### src/rtl/uart_cmd_pkg.sv
// Shared types and constants for the UART command parser.
// Packets are five bytes long: sync, address, data high, data low, checksum.
package uart_cmd_pkg;

    typedef enum logic [2:0] {
        IDLE  = 3'd0,
        ADDR  = 3'd1,
        DHI   = 3'd2,
        DLO   = 3'd3,
        CHK   = 3'd4,
        WRITE = 3'd5
    } cmd_state_t;

    localparam int unsigned PKT_LEN = 5;
    localparam logic [7:0] SYNC_BYTE_DEFAULT = 8'hA5;

endpackage

### src/rtl/uart_gap_timer.sv
// Inter-byte gap timer: counts idle cycles while enabled and flags expiry
// when TIMEOUT_CYCLES-1 is reached without a clear in the same cycle.
module uart_gap_timer #(
    parameter int unsigned TIMEOUT_CYCLES = 416_666
) (
    input  logic clk_in,
    input  logic rst_n_in,
    input  logic clear_in,
    input  logic enable_in,
    output logic expired_out
);

    localparam int unsigned CNT_W = $clog2(TIMEOUT_CYCLES);
    localparam logic [CNT_W-1:0] LAST = CNT_W'(TIMEOUT_CYCLES - 1);

    logic [CNT_W-1:0] cnt_q;
    logic [CNT_W-1:0] cnt_d;

    always_comb begin
        cnt_d = cnt_q;
        if (clear_in || !enable_in) begin
            cnt_d = '0;
        end else if (cnt_q == LAST) begin
            cnt_d = '0;
        end else begin
            cnt_d = cnt_q + 1'b1;
        end
    end

    always_ff @(posedge clk_in or negedge rst_n_in) begin
        if (!rst_n_in) begin
            cnt_q <= '0;
        end else begin
            cnt_q <= cnt_d;
        end
    end

    // An arriving byte (clear) always beats expiry in the same cycle.
    assign expired_out = enable_in && !clear_in && (cnt_q == LAST);

endmodule

### src/rtl/uart_cmd_parser.sv
// Frames UART bytes into 5-byte register-write packets with checksum,
// gap timeout and saturating error count; all outputs are registered.
//
// state | meaning
// IDLE  | waiting for sync byte, other bytes dropped
// ADDR  | waiting for address byte
// DHI   | waiting for data high byte
// DLO   | waiting for data low byte
// CHK   | waiting for checksum byte
// WRITE | one-cycle write strobe; incoming byte handled as in IDLE
module uart_cmd_parser
    import uart_cmd_pkg::*;
#(
    parameter logic [7:0]  SYNC_BYTE      = SYNC_BYTE_DEFAULT,
    parameter int unsigned TIMEOUT_CYCLES = 416_666,
    parameter int unsigned ERR_CNT_WIDTH  = 8
) (
    input  logic                     clk_in,
    input  logic                     rst_n_in,
    input  logic                     rx_valid_in,
    input  logic [7:0]               rx_byte_in,
    output logic                     wr_en_out,
    output logic [7:0]               wr_addr_out,
    output logic [15:0]              wr_data_out,
    output logic                     busy_out,
    output logic                     err_crc_out,
    output logic                     err_timeout_out,
    output logic [ERR_CNT_WIDTH-1:0] err_count_out
);

    cmd_state_t state_q, state_d;
    logic [7:0]  addr_q, addr_d, dhi_q, dhi_d, dlo_q, dlo_d, chk_q, chk_d;
    logic        wr_en_q, wr_en_d, busy_q, busy_d;
    logic [7:0]  wr_addr_q, wr_addr_d;
    logic [15:0] wr_data_q, wr_data_d;
    logic        err_crc_q, err_crc_d, err_to_q, err_to_d;
    logic [ERR_CNT_WIDTH-1:0] err_cnt_q, err_cnt_d;
    logic        timed, expired;

    assign timed = (state_q == ADDR) || (state_q == DHI) ||
                   (state_q == DLO)  || (state_q == CHK);

    uart_gap_timer #(.TIMEOUT_CYCLES(TIMEOUT_CYCLES)) u_gap_timer (
        .clk_in      (clk_in),
        .rst_n_in    (rst_n_in),
        .clear_in    (rx_valid_in),
        .enable_in   (timed),
        .expired_out (expired)
    );

    always_comb begin
        state_d   = state_q;
        addr_d    = addr_q;
        dhi_d     = dhi_q;
        dlo_d     = dlo_q;
        chk_d     = chk_q;
        err_crc_d = 1'b0;
        err_to_d  = 1'b0;
        case (state_q)
            IDLE, WRITE: begin
                state_d = IDLE;
                if (rx_valid_in && (rx_byte_in == SYNC_BYTE)) begin
                    state_d = ADDR;
                    chk_d   = '0;
                end
            end
            ADDR, DHI, DLO: begin
                if (rx_valid_in) begin
                    chk_d = chk_q ^ rx_byte_in;
                    if (state_q == ADDR) begin
                        addr_d  = rx_byte_in;
                        state_d = DHI;
                    end else if (state_q == DHI) begin
                        dhi_d   = rx_byte_in;
                        state_d = DLO;
                    end else begin
                        dlo_d   = rx_byte_in;
                        state_d = CHK;
                    end
                end else if (expired) begin
                    state_d  = IDLE;
                    err_to_d = 1'b1;
                end
            end
            CHK: begin
                if (rx_valid_in) begin
                    if (rx_byte_in == chk_q) begin
                        state_d = WRITE;
                    end else begin
                        state_d   = IDLE;
                        err_crc_d = 1'b1;
                    end
                end else if (expired) begin
                    state_d  = IDLE;
                    err_to_d = 1'b1;
                end
            end
            default: state_d = IDLE;
        endcase

        wr_en_d   = (state_d == WRITE);
        busy_d    = (state_d != IDLE);
        wr_addr_d = wr_en_d ? addr_q : wr_addr_q;
        wr_data_d = wr_en_d ? {dhi_q, dlo_q} : wr_data_q;
        err_cnt_d = err_cnt_q;
        if ((err_crc_d || err_to_d) && (err_cnt_q != '1)) begin
            err_cnt_d = err_cnt_q + 1'b1;
        end
    end

    always_ff @(posedge clk_in or negedge rst_n_in) begin
        if (!rst_n_in) begin
            state_q   <= IDLE;
            addr_q    <= '0;
            dhi_q     <= '0;
            dlo_q     <= '0;
            chk_q     <= '0;
            wr_en_q   <= 1'b0;
            wr_addr_q <= '0;
            wr_data_q <= '0;
            busy_q    <= 1'b0;
            err_crc_q <= 1'b0;
            err_to_q  <= 1'b0;
            err_cnt_q <= '0;
        end else begin
            state_q   <= state_d;
            addr_q    <= addr_d;
            dhi_q     <= dhi_d;
            dlo_q     <= dlo_d;
            chk_q     <= chk_d;
            wr_en_q   <= wr_en_d;
            wr_addr_q <= wr_addr_d;
            wr_data_q <= wr_data_d;
            busy_q    <= busy_d;
            err_crc_q <= err_crc_d;
            err_to_q  <= err_to_d;
            err_cnt_q <= err_cnt_d;
        end
    end

    assign wr_en_out       = wr_en_q;
    assign wr_addr_out     = wr_addr_q;
    assign wr_data_out     = wr_data_q;
    assign busy_out        = busy_q;
    assign err_crc_out     = err_crc_q;
    assign err_timeout_out = err_to_q;
    assign err_count_out   = err_cnt_q;

endmodule
### config.mk
export PLATFORM = asap7
export DESIGN_NAME = uart_cmd_parser
export DESIGN_NICKNAME = d
export VERILOG_FILES = /design/src/rtl/uart_cmd_pkg.sv /design/src/rtl/uart_gap_timer.sv /design/src/rtl/uart_cmd_parser.sv
export SDC_FILE = /design/constraint.sdc
export NUM_CORES = 1
export LEC_CHECK = 0
export BUFFER_PORTS_ARGS = -buffer_cell BUFx2_ASAP7_75t_R
export CAP_MARGIN = 20
export CORE_MARGIN = 1
export CORE_UTILIZATION = 45
export CORNER = TC
export DETAILED_ROUTE_END_ITERATION = 10
export PLACE_DENSITY = 0.65
export SYNTH_ARGS = -nofsm -noshare
export SYNTH_HDL_FRONTEND = slang
export SYNTH_HIERARCHICAL = 1
export SYNTH_MINIMUM_KEEP_SIZE = 0
export SYNTH_SLANG_ARGS = --single-unit
### constraint.sdc
# times in ps, capacitances in fF
create_clock -name clk_in -period 510 [get_ports clk_in]
set_input_delay 51 -clock clk_in [delete_from_list [all_inputs] [get_ports clk_in]]
set_output_delay 51 -clock clk_in [all_outputs]
set_load 2 [all_outputs]
==> flow_summary.ini, run 1 <==
[run_status]
status = complete, no violations

[power_and_ir_drop]
p_comb_share_pct = 30.4
ir_worst_vdd_v = 0.00242
p_per_area_nw_per_um2 = 7460
seqPwrFrac_pct = 46.9
p_leak_nw = 52.1
switching_share_pct = 37.3
clkPwrFrac_pct = 22.7
switching_power_mw = 0.215
power.internal_mw = 0.361

[timing]
rsz0062_at_grt = no
slew_headroom_pct = 45.5
period_needed_ps = 414
setup_viol = 0
worstMarginPinSlew_ps = 174
final.setup.tns_ps = 0
clock_skew_ps = 4.57
slew_violations = 0
whs_ps = 6.37
period_share_pct = 81.1
fmax_mhz = 2420
hold_violations = 0

[synth]
ys_seq_area_share_pct = 51.0
ys.flop_type = DFFASRHQNx1
ys_ff_latch = 90
synth_cells = 437
synth_top_area_cell = DFFASRHQNx1
yosysTopAreaCellShare_pct = 51.0
synth_area_um2 = 67.0
yosys_warnings = 33
avgSynthCellArea_um2 = 0.153
synthArstFlopShare_pct = 100
netlist_top_cells_area = DFFASRHQNx1 51%, OA21x2 5.2%, AO21x1 4.4%
synthDistinctLibCells = 38

[floorplan]
core.rowCount = 44
start_util_pct = 46.4
core_um2 = 144
boundaryPins = 47
dieArea_um2 = 202
fp.dieW_um = 14.2
die_h_um = 14.2

[place]
portBuffers = 46
gp_congestion = 0.525
hpwlAfterDp_um = 816

[worst_setup_path]
worst-setup-path-type = flop to flop
cp_slowest_cell = DFFASRHQNx1
critPathArrivalTime_ps = 463
rrSetupSlack_ps = 96
cp-start-kind = flop
max_stage_delay_ps = 94
r2r-start = state_q[0]$_DFF_PN0_
cp-end-kind = flop
crit_fanout = 19
cp-startpoint = state_q[0]$_DFF_PN0_
worstPathCellList = NAND2x2, XNOR2x2, AND2x2, INVx1, NOR2x1, AND2x2, NAND2x2, AOI211x1, XNOR2x2
crit_required_ps = 560

[clock_tree]
cts_tree = done
cts_num_sinks = 90
cts_setup_buffers = 0
cts_resized = 0
clock-root-buffer = BUFx4
cts_max_path_buffers = 2
ctsHoldBuffers = 0
cts-htree-levels = 3
clk_latency_ps = 67
clkTransAtPathRegs_ps = 29
cts_buffers = 9

[finish]
syn2layout_area_growth_pct = 15.3
seq_area_um2 = 34.1
drive_above_1_share_pct = 25.7
n_antenna_cell = 0
nets = 573
fillers = 785
multi_input_area_um2 = 28.1

[route]
drc = 0
vias = 4250
wl_m3_um = 568
first_pass_iters = 3
vias_per_cell = 6.49
wl_m4_um = 86
wl_per_cell_um = 1.77
m2_length_um = 464
ant_nets = 0
initialDrtViolationCount = 159
wirelength_um = 1160

[global_route]
grt_max_degree = 53
grt_pass1_vias = 4009
grt_overflow = 0
grt_pass1_wl_um = 1890
track_usage_pct = 7.41

[job]
maxCapViolations = 0

[min_path]
holdCritPathClass = input pin to async pin
[layer usage]
metal / part of all wire (%) / track usage, %
M3: 49 / 14.6
M5: 3.4 / 2.36
M4: 7.4 / 2.51
M2: 40 / 16.9
M7: 0 / 0
M6: 0 / 0
[worst max-delay path: cells and delay by family, from the launching register on]
kind,cells,cell delay [ps]
AOI/OAI and AO/OA,1,30
xor gates and xnor gates,2,83
DFF,1,94
and+or+nand+nor,5,168
buffers and inverters,1,20
[Yosys cell counts, types with 5 or more instances]
library cell  number
DFFASRHQNx1       90
INVx1             55
AO21x1            34
NAND2x1           34
OA21x2            34
NOR2x1            32
OAI21x1           14
OR3x1             13
OR2x2             12
BUFx2             11
AND3x1            10
OR4x1             10
BUFx3              8
AND4x1             7
OR5x1              7
AND2x2             6
AND3x2             6
AOI211x1           6
XNOR2x2            6
XOR2x1             6
OAI22x1            5
[cells in the final DEF (no fill, tap or decap), types with 9 or more instances in the layout]
cell type     n
INVx1        55
OA21x2       34
OR3x1        13
OR4x1        10
DFFASRHQNx1  90
TIEHIx1      90
BUFx4         9
AO21x1       34
NAND2x1      34
BUFx2        45
NOR2x1       32
OR2x2        12
OAI21x1      14
AND3x1       10
[stage by stage]
stage,utilization (%),setup WS [ps],instance area (um^2),total power [mW],std cells
finish,53.5,96.3,77.2,0.576,655
global route,53.5,79.2,77.2,0.598,655
CTS,53.5,96.7,77.2,0.580,655
detailed placement,51.9,102,75.0,0.450,639
global placement,51.9,107,75.0,0.448,639
floorplan,-,142,70.8,0.430,525
[state kept, by name (all words and copies together), names as in the netlist, 3 cells and up]
register           count
dhi_q                  8
state_q                3
chk_q                  8
addr_q                 8
dlo_q                  8
err_count_out          8
u_gap_timer/cnt_q     19
wr_data_out           16
wr_addr_out            8
[final cells by class]
type,instances,area share [%]
clock inverter,5,1.21
multi-input combinational,265,36.3
clock buffer,11,1.68
tap,88,3.32
timing repair buffer,49,4.78
inverter,57,3.38
tie,90,5.10
sequential,90,44.2
[path summary, 6_finish.rpt]
kind,endpoint,depth (start not counted)
max,err_count_out[1]$_DFFE_PN0P_,9
max reg2reg,err_count_out[1]$_DFFE_PN0P_,9
max in group asynchronous,dlo_q[4]$_DFFE_PN0P_,2
min in group clk_in,dlo_q[5]$_DFFE_PN0P_,2
min reg2reg,chk_q[0]$_DFFE_PN0P_,1
min,u_gap_timer/cnt_q[6]$_DFF_PN0_,1
[kinds of logic (layout without fill, tap and decap cells)]
family / after synthesis / in the layout / share of synthesized area [%]
and+or+nand+nor: 148 / 148 / 21.3
DFF: 90 / 90 / 51.0
buffers and inverters: 80 / 122 / 7.01
xor gates and xnor gates: 15 / 15 / 3.72
AOI/OAI and AO/OA: 102 / 102 / 16.9
other: 2 / 90 / 0.131
[power groups by stage]
stage               sequential [mW]  combinational [mW]  clock (mW)
finish                        0.270               0.175       0.131
global route                  0.274               0.184       0.140
CTS                           0.271               0.175       0.134
detailed placement            0.276               0.175           0
global placement              0.275               0.173           0
floorplan                     0.266               0.164           0
Note: power is estimated with default switching activity, not from simulation.
==> run 2, diff against run 1 <==
--- a/config.mk
+++ b/config.mk
@@ -5,13 +5,14 @@
 export SDC_FILE = /design/constraint.sdc
 export NUM_CORES = 1
 export LEC_CHECK = 0
+export ABC_AREA = 1
 export BUFFER_PORTS_ARGS = -buffer_cell BUFx2_ASAP7_75t_R
 export CAP_MARGIN = 20
 export CORE_MARGIN = 1
 export CORE_UTILIZATION = 45
 export CORNER = TC
 export DETAILED_ROUTE_END_ITERATION = 10
-export PLACE_DENSITY = 0.65
+export PLACE_DENSITY = 0.67
 export SYNTH_ARGS = -nofsm -noshare
 export SYNTH_HDL_FRONTEND = slang
 export SYNTH_HIERARCHICAL = 1
==> constraint.sdc (replaced) <==
# times in ps, capacitances in fF
create_clock -name clk_in -period 370 [get_ports clk_in]
set_input_delay 37 -clock clk_in [delete_from_list [all_inputs] [get_ports clk_in]]
set_output_delay 37 -clock clk_in [all_outputs]
set_load 2 [all_outputs]
==> flow_summary.ini, run 2 <==
[synth]
synth_comb_area_leader = simple AND/OR/NAND/NOR gates
synth-simple-area-share_pct = 26.5
synth_top_area_cell = DFFASRHQNx1
synthDistinctLibCells = 32
synth_most_common_cell = DFFASRHQNx1
ys.flop_type = DFFASRHQNx1
synth_area_um2 = 72.1
netlist_top_cells_area = DFFASRHQNx1 47%, NAND2x1 9.2%, NOR2x1 6.6%
synth_cells = 483
synth-compound-area-share_pct = 13.0
ys_seq_area_share_pct = 47.3
yosysTopAreaCellShare_pct = 47.3
yosys_warnings = 33
synth_xor_area_share_pct = 6.69
ys_top_cells_by_count = 90 x DFFASRHQNx1, 76 x NAND2x1, 61 x INVx1
ys_ff_latch = 90
synthArstFlopShare_pct = 100
synth_fa_ha_area_share_pct = 0
avgSynthCellArea_um2 = 0.149

[worst_setup_path]
cp_slowest_cell = DFFASRHQNx1
crit_required_ps = 418
cp-end-kind = flop
max_stage_delay_ps = 69
cp_common_cell = INVx2
critPathArrivalTime_ps = 401
worstPathCellList = INVx2, AND3x4, INVx2, NAND2x1, INVx1, NOR2x1, INVx2, NOR3x1, INVx2, NOR2x1, INVx1, AOI21x1, AOI21x1, BUFx3, OAI21x1
crit_fanout = 7
cp-start-kind = flop
worst-setup-path-type = flop to flop

[clock_tree]
cts_num_sinks = 90
clkTransAtPathRegs_ps = 29
clk_latency_ps = 67
cts_buffers = 9
cts-htree-levels = 3
clock-root-buffer = BUFx4
cts_max_path_buffers = 2
cts_tree = done

[floorplan]
dieArea_um2 = 215
boundaryPins = 47
die_h_um = 14.7
core_um2 = 156
start_util_pct = 46.1
fp.dieW_um = 14.7
core.rowCount = 46

[place]
dp.cells = 708
hpwlAfterDp_um = 880
portBuffers = 46
gp_congestion = 0.546
postPlaceCellArea_um2 = 82.0

[finish]
max_flop_register = u_gap_timer/cnt_q
drive_above_1_share_pct = 31.4
largest_reg_flops = 19
n_antenna_cell = 0
layout_common_cells = 90 x DFFASRHQNx1, 90 x TIEHIx1, 76 x NAND2x1
syn2layout_area_growth_pct = 17.6
nets = 654
fillers = 843
fin_area_um2 = 84.8
stdcell_count = 739

[timing]
period_share_pct = 95.2
worstMarginPinSlew_ps = 143
fmax_mhz = 2840
rsz0062_at_grt = no
clock_skew_ps = 5.04
slew_headroom_pct = 55.4
hold_violations = 0
period_needed_ps = 352
slew_violations = 0
setup_viol = 0

[power_and_ir_drop]
switching_share_pct = 34.3
p_leak_nw = 62.4
p_per_area_nw_per_um2 = 4940
ir_worst_vdd_v = 0.00200
power.internal_mw = 0.275
clkPwrFrac_pct = 37.9
p_comb_share_pct = 13.4
switching_power_mw = 0.144
seqPwrFrac_pct = 48.6

[route]
wl_per_cell_um = 1.64
first_pass_iters = 3
vias = 4469
drc = 0
vias_per_cell = 6.05
ant_nets = 0
initialDrtViolationCount = 91
wirelength_um = 1220

[global_route]
grt_pass1_wl_um = 2050
grt_overflow = 0
grt_max_degree = 52
track_usage_pct = 7.43
grt_pass1_vias = 4354

[job]
maxCapViolations = 0

[min_path]
holdCritPathClass = input pin to flop

[run_status]
status = complete, no violations
run 2: final cells by class:
cell class                      instances  area, um^2  share of cell area, %
Sequential cell                        90        34.1                   40.2
Tie cell                               90        3.94                   4.64
Inverter                               67        3.06                   3.61
Tap cell                               92        2.68                   3.16
Multi-Input combinational cell        308        33.4                   39.3
Clock buffer                           10       0.991                   1.17
Timing Repair Buffer                   77        6.17                   7.27
Clock inverter                          5       0.496                  0.584
run 2: worst max-delay path: cells and delay by family (launching register included):
kind,cells,cell delay (ps)
compound gates,3,68
flops,1,69
buf+inv,7,105
simple gates,5,89
run 2: per-layer routing:
metal	vias to the layer above	global-route usage, %	wire [um]
M1	1717	-	-
M2	2518	17.1	475
M3	187	14.4	596
M4	47	2.23	98
M5	0	2.75	44
M6	0	0	0
M7	-	0	0
run 2: metrics by stage:
step,power (mW),TNS (ps),hold WS (ps),util [%],setup WS [ps]
5_1_grt,0.433,0,0.939,54.3,1.46
3_5_place_dp,0.264,-2.86,59.1,52.5,-2.86
3_3_place_gp,0.264,0,58.4,52.5,4.65
2_1_floorplan,0.251,-123,15.8,-,-22.4
6_report,0.419,0,4.63,54.3,17.6
4_1_cts,0.421,0,1.05,53.9,2.47
run 2: final timing paths:
check                                                to  cells after the start                          from  slack, ps
hold reg to reg            err_count_out[7]$_DFFE_PN0P_                      1  err_count_out[7]$_DFFE_PN0P_         61
min in group asynchronous          dhi_q[3]$_DFFE_PN0P_                      3                      rst_n_in         13
max in group asynchronous  err_count_out[7]$_DFFE_PN0P_                      4                      rst_n_in        258
setup / recovery           err_count_out[7]$_DFFE_PN0P_                     15          state_q[2]$_DFF_PN0_         18
hold / removal                     dlo_q[3]$_DFFE_PN0P_                      2                 rx_byte_in[3]          5
setup reg to reg           err_count_out[7]$_DFFE_PN0P_                     15          state_q[2]$_DFF_PN0_         18
run 2: repair_timing:
item,in CTS,in global routing
setup endpoints to repair,7,7
cloned,0,0
pin swaps,1,0
gates resized for setup,0,1
hold buffers,8,2
endpoints found under the hold margin,49,2
setup buffers,1,5
run 2: kinds of logic after synthesis:
kind of cell / after synthesis
other: 2
buffers and inverters: 83
AO/OA/AOI/OAI: 90
flip-flops: 90
XOR/XNOR: 30
AND/OR/NAND/NOR: 188
run 2: power by group through the flow:
stage / sequential, mW / combinational (mW) / clock [mW]
after floorplan: 0.209 / 0.0413 / 0
after global placement: 0.210 / 0.0537 / 0
after detailed placement: 0.210 / 0.0543 / 0
after CTS: 0.204 / 0.0558 / 0.162
after global routing: 0.204 / 0.0594 / 0.170
final: 0.204 / 0.0563 / 0.159
==> run 3, diff against run 2 <==
--- a/config.mk
+++ b/config.mk
@@ -8,11 +8,12 @@
 export ABC_AREA = 1
 export BUFFER_PORTS_ARGS = -buffer_cell BUFx2_ASAP7_75t_R
 export CAP_MARGIN = 20
-export CORE_MARGIN = 1
-export CORE_UTILIZATION = 45
+export CELL_PAD_IN_SITES_DETAIL_PLACEMENT = 2
+export CELL_PAD_IN_SITES_GLOBAL_PLACEMENT = 2
+export CORE_UTILIZATION = 38
 export CORNER = TC
 export DETAILED_ROUTE_END_ITERATION = 10
-export PLACE_DENSITY = 0.67
+export PLACE_DENSITY_LB_ADDON = 0.1
 export SYNTH_ARGS = -nofsm -noshare
 export SYNTH_HDL_FRONTEND = slang
 export SYNTH_HIERARCHICAL = 1
==> flow_summary.ini, run 3 (synthesized netlist as in run 2, its figures left out) <==
[min_path]
min_to = dhi_q[2]$_DFFE_PN0P_
holdCritPathClass = input pin to flop
hold_depth = 2
min_from = rx_byte_in[2]

[route]
vias = 4436
wl_m4_um = 67
wl_per_cell_um = 1.86
ant_nets = 0
route.top_layer_used = M5
vias_per_cell = 5.98
wl_m3_um = 671
first_pass_iters = 4
drc = 0
initialDrtViolationCount = 59
wirelength_um = 1380
m2_length_um = 606

[worst_setup_path]
critPathArrivalTime_ps = 399
worst-setup-path-type = flop to flop
r2r_cells = 15
cp-end-kind = flop
cp-startpoint = state_q[2]$_DFF_PN0_
r2r-start = state_q[2]$_DFF_PN0_
r2r-end = err_count_out[7]$_DFFE_PN0P_
crit_required_ps = 416
cp-start-kind = flop
rrSetupSlack_ps = 17
crit_fanout = 7

[clock_tree]
cts_buffers = 9
cts-htree-levels = 3
clk_latency_ps = 65
cts_num_sinks = 90
cts_max_path_buffers = 2
cts_tree = done
clkTransAtPathRegs_ps = 28
clock-root-buffer = BUFx4

[global_route]
grt_overflow = 0
track_usage_pct = 7.12
grt_pass1_wl_um = 2260
grt_max_degree = 49
grt_pass1_vias = 4472

[finish]
drive_above_1_share_pct = 31.0
nets = 649
n_antenna_cell = 0
fillers = 1186
max_flop_register = u_gap_timer/cnt_q
stdcell_count = 742
syn2layout_area_growth_pct = 17.8
layout_common_cells = 90 x DFFASRHQNx1, 90 x TIEHIx1, 76 x NAND2x1
largest_reg_flops = 19

[place]
portBuffers = 46
gp_congestion = 0.533
hpwlAfterDp_um = 1010
dp.cells = 720
place_ws_ps = 0.139

[timing]
whs_ps = 4.16
fmax_mhz = 2830
worstMarginPinSlew_ps = 150
clock_skew_ps = 4.82
hold_violations = 0
slew_violations = 0
period_needed_ps = 353
period_share_pct = 95.4
slew_headroom_pct = 53.2
fin_ws_ps = 17.2
setup_viol = 0

[run_status]
status = complete, no violations

[floorplan]
die_h_um = 15.8
dieArea_um2 = 249
boundaryPins = 47
start_util_pct = 38.9
core_um2 = 185
fp.dieW_um = 15.8
core.rowCount = 50

[power_and_ir_drop]
p_per_area_nw_per_um2 = 5050
ir_worst_vdd_v = 0.00201
p_leak_nw = 63.0
p_total_mw = 0.429

[job]
maxCapViolations = 0
run 3: changes by cell type in the layout (fill, tap and decap cells not counted):
cell | before | now
INVx5 | 2 | 1
BUFx6f | 4 | 5
BUFx10 | 0 | 1
BUFx3 | 18 | 20
INVx6 | 1 | 0
INVx1 | 59 | 58
BUFx2 | 56 | 48
BUFx8 | 0 | 1
INVx2 | 7 | 8
run 3: stage by stage:
step | setup TNS [ps] | util [%] | cell area [um^2]
3_5_place_dp | 0 | 44.6 | 82.7
6_report | 0 | 45.9 | 85.0
4_1_cts | 0 | 45.6 | 84.4
3_3_place_gp | 0 | 44.6 | 82.7
2_1_floorplan | -123 | - | 76.0
5_1_grt | -0.0958 | 45.9 | 85.0
run 3: repair_timing:
item                                    in CTS  in global routing
hold buffers                                 2                  0
endpoints found under the hold margin       48                  0
endpoints found under the setup margin       0                  7
setup buffers                                0                  5
gates resized for setup                      0                  2
run 3: report_power, final:
group,total (mW),internal [mW],switching [mW]
combinational,0.0556,0.0243,0.0313
sequential,0.204,0.195,0.00848
clock,0.169,0.0712,0.0983
run 3: metal layers:
metal	global-route usage [%]	vias to the layer above
M1	-	1708
M2	17.3	2581
M3	13.8	110
M4	1.59	37
M5	2.23	0
M6	0	0
M7	0	-
run 3: how the worst max path moves through the flow:
stage	cells past startpoint	end
floorplan	15	err_count_out[0]$_DFFE_PN0P_
global placement	15	err_count_out[0]$_DFFE_PN0P_
detailed placement	15	err_count_out[0]$_DFFE_PN0P_
CTS	15	err_count_out[0]$_DFFE_PN0P_
global route	15	err_count_out[7]$_DFFE_PN0P_
finish	15	err_count_out[7]$_DFFE_PN0P_
run 3: critical path: stages (launching register included):
cell and delay (ps):
DFFASRHQNx1 69, INVx2 17, AND3x4 31, INVx2 10
NAND2x1 15, INVx2 10, NOR2x1 17, INVx2 13
NOR3x1 17, INVx2 12, NOR2x1 11, INVx1 11
AOI21x1 22, AOI21x1 35, BUFx3 32, OAI21x1 11
run 3: layout make-up:
| cell class | count | area [um^2] | area share [%] |
|---|---|---|---|
| tie cells | 90 | 3.94 | 4.63 |
| inverters | 67 | 3.08 | 3.62 |
| flip-flops and latches | 90 | 34.1 | 40.2 |
| clock buffers | 12 | 1.37 | 1.61 |
| clock inverters | 3 | 0.277 | 0.326 |
| repair buffers | 72 | 5.90 | 6.95 |
| well taps | 100 | 2.92 | 3.43 |
| multi-input cells | 308 | 33.4 | 39.3 |
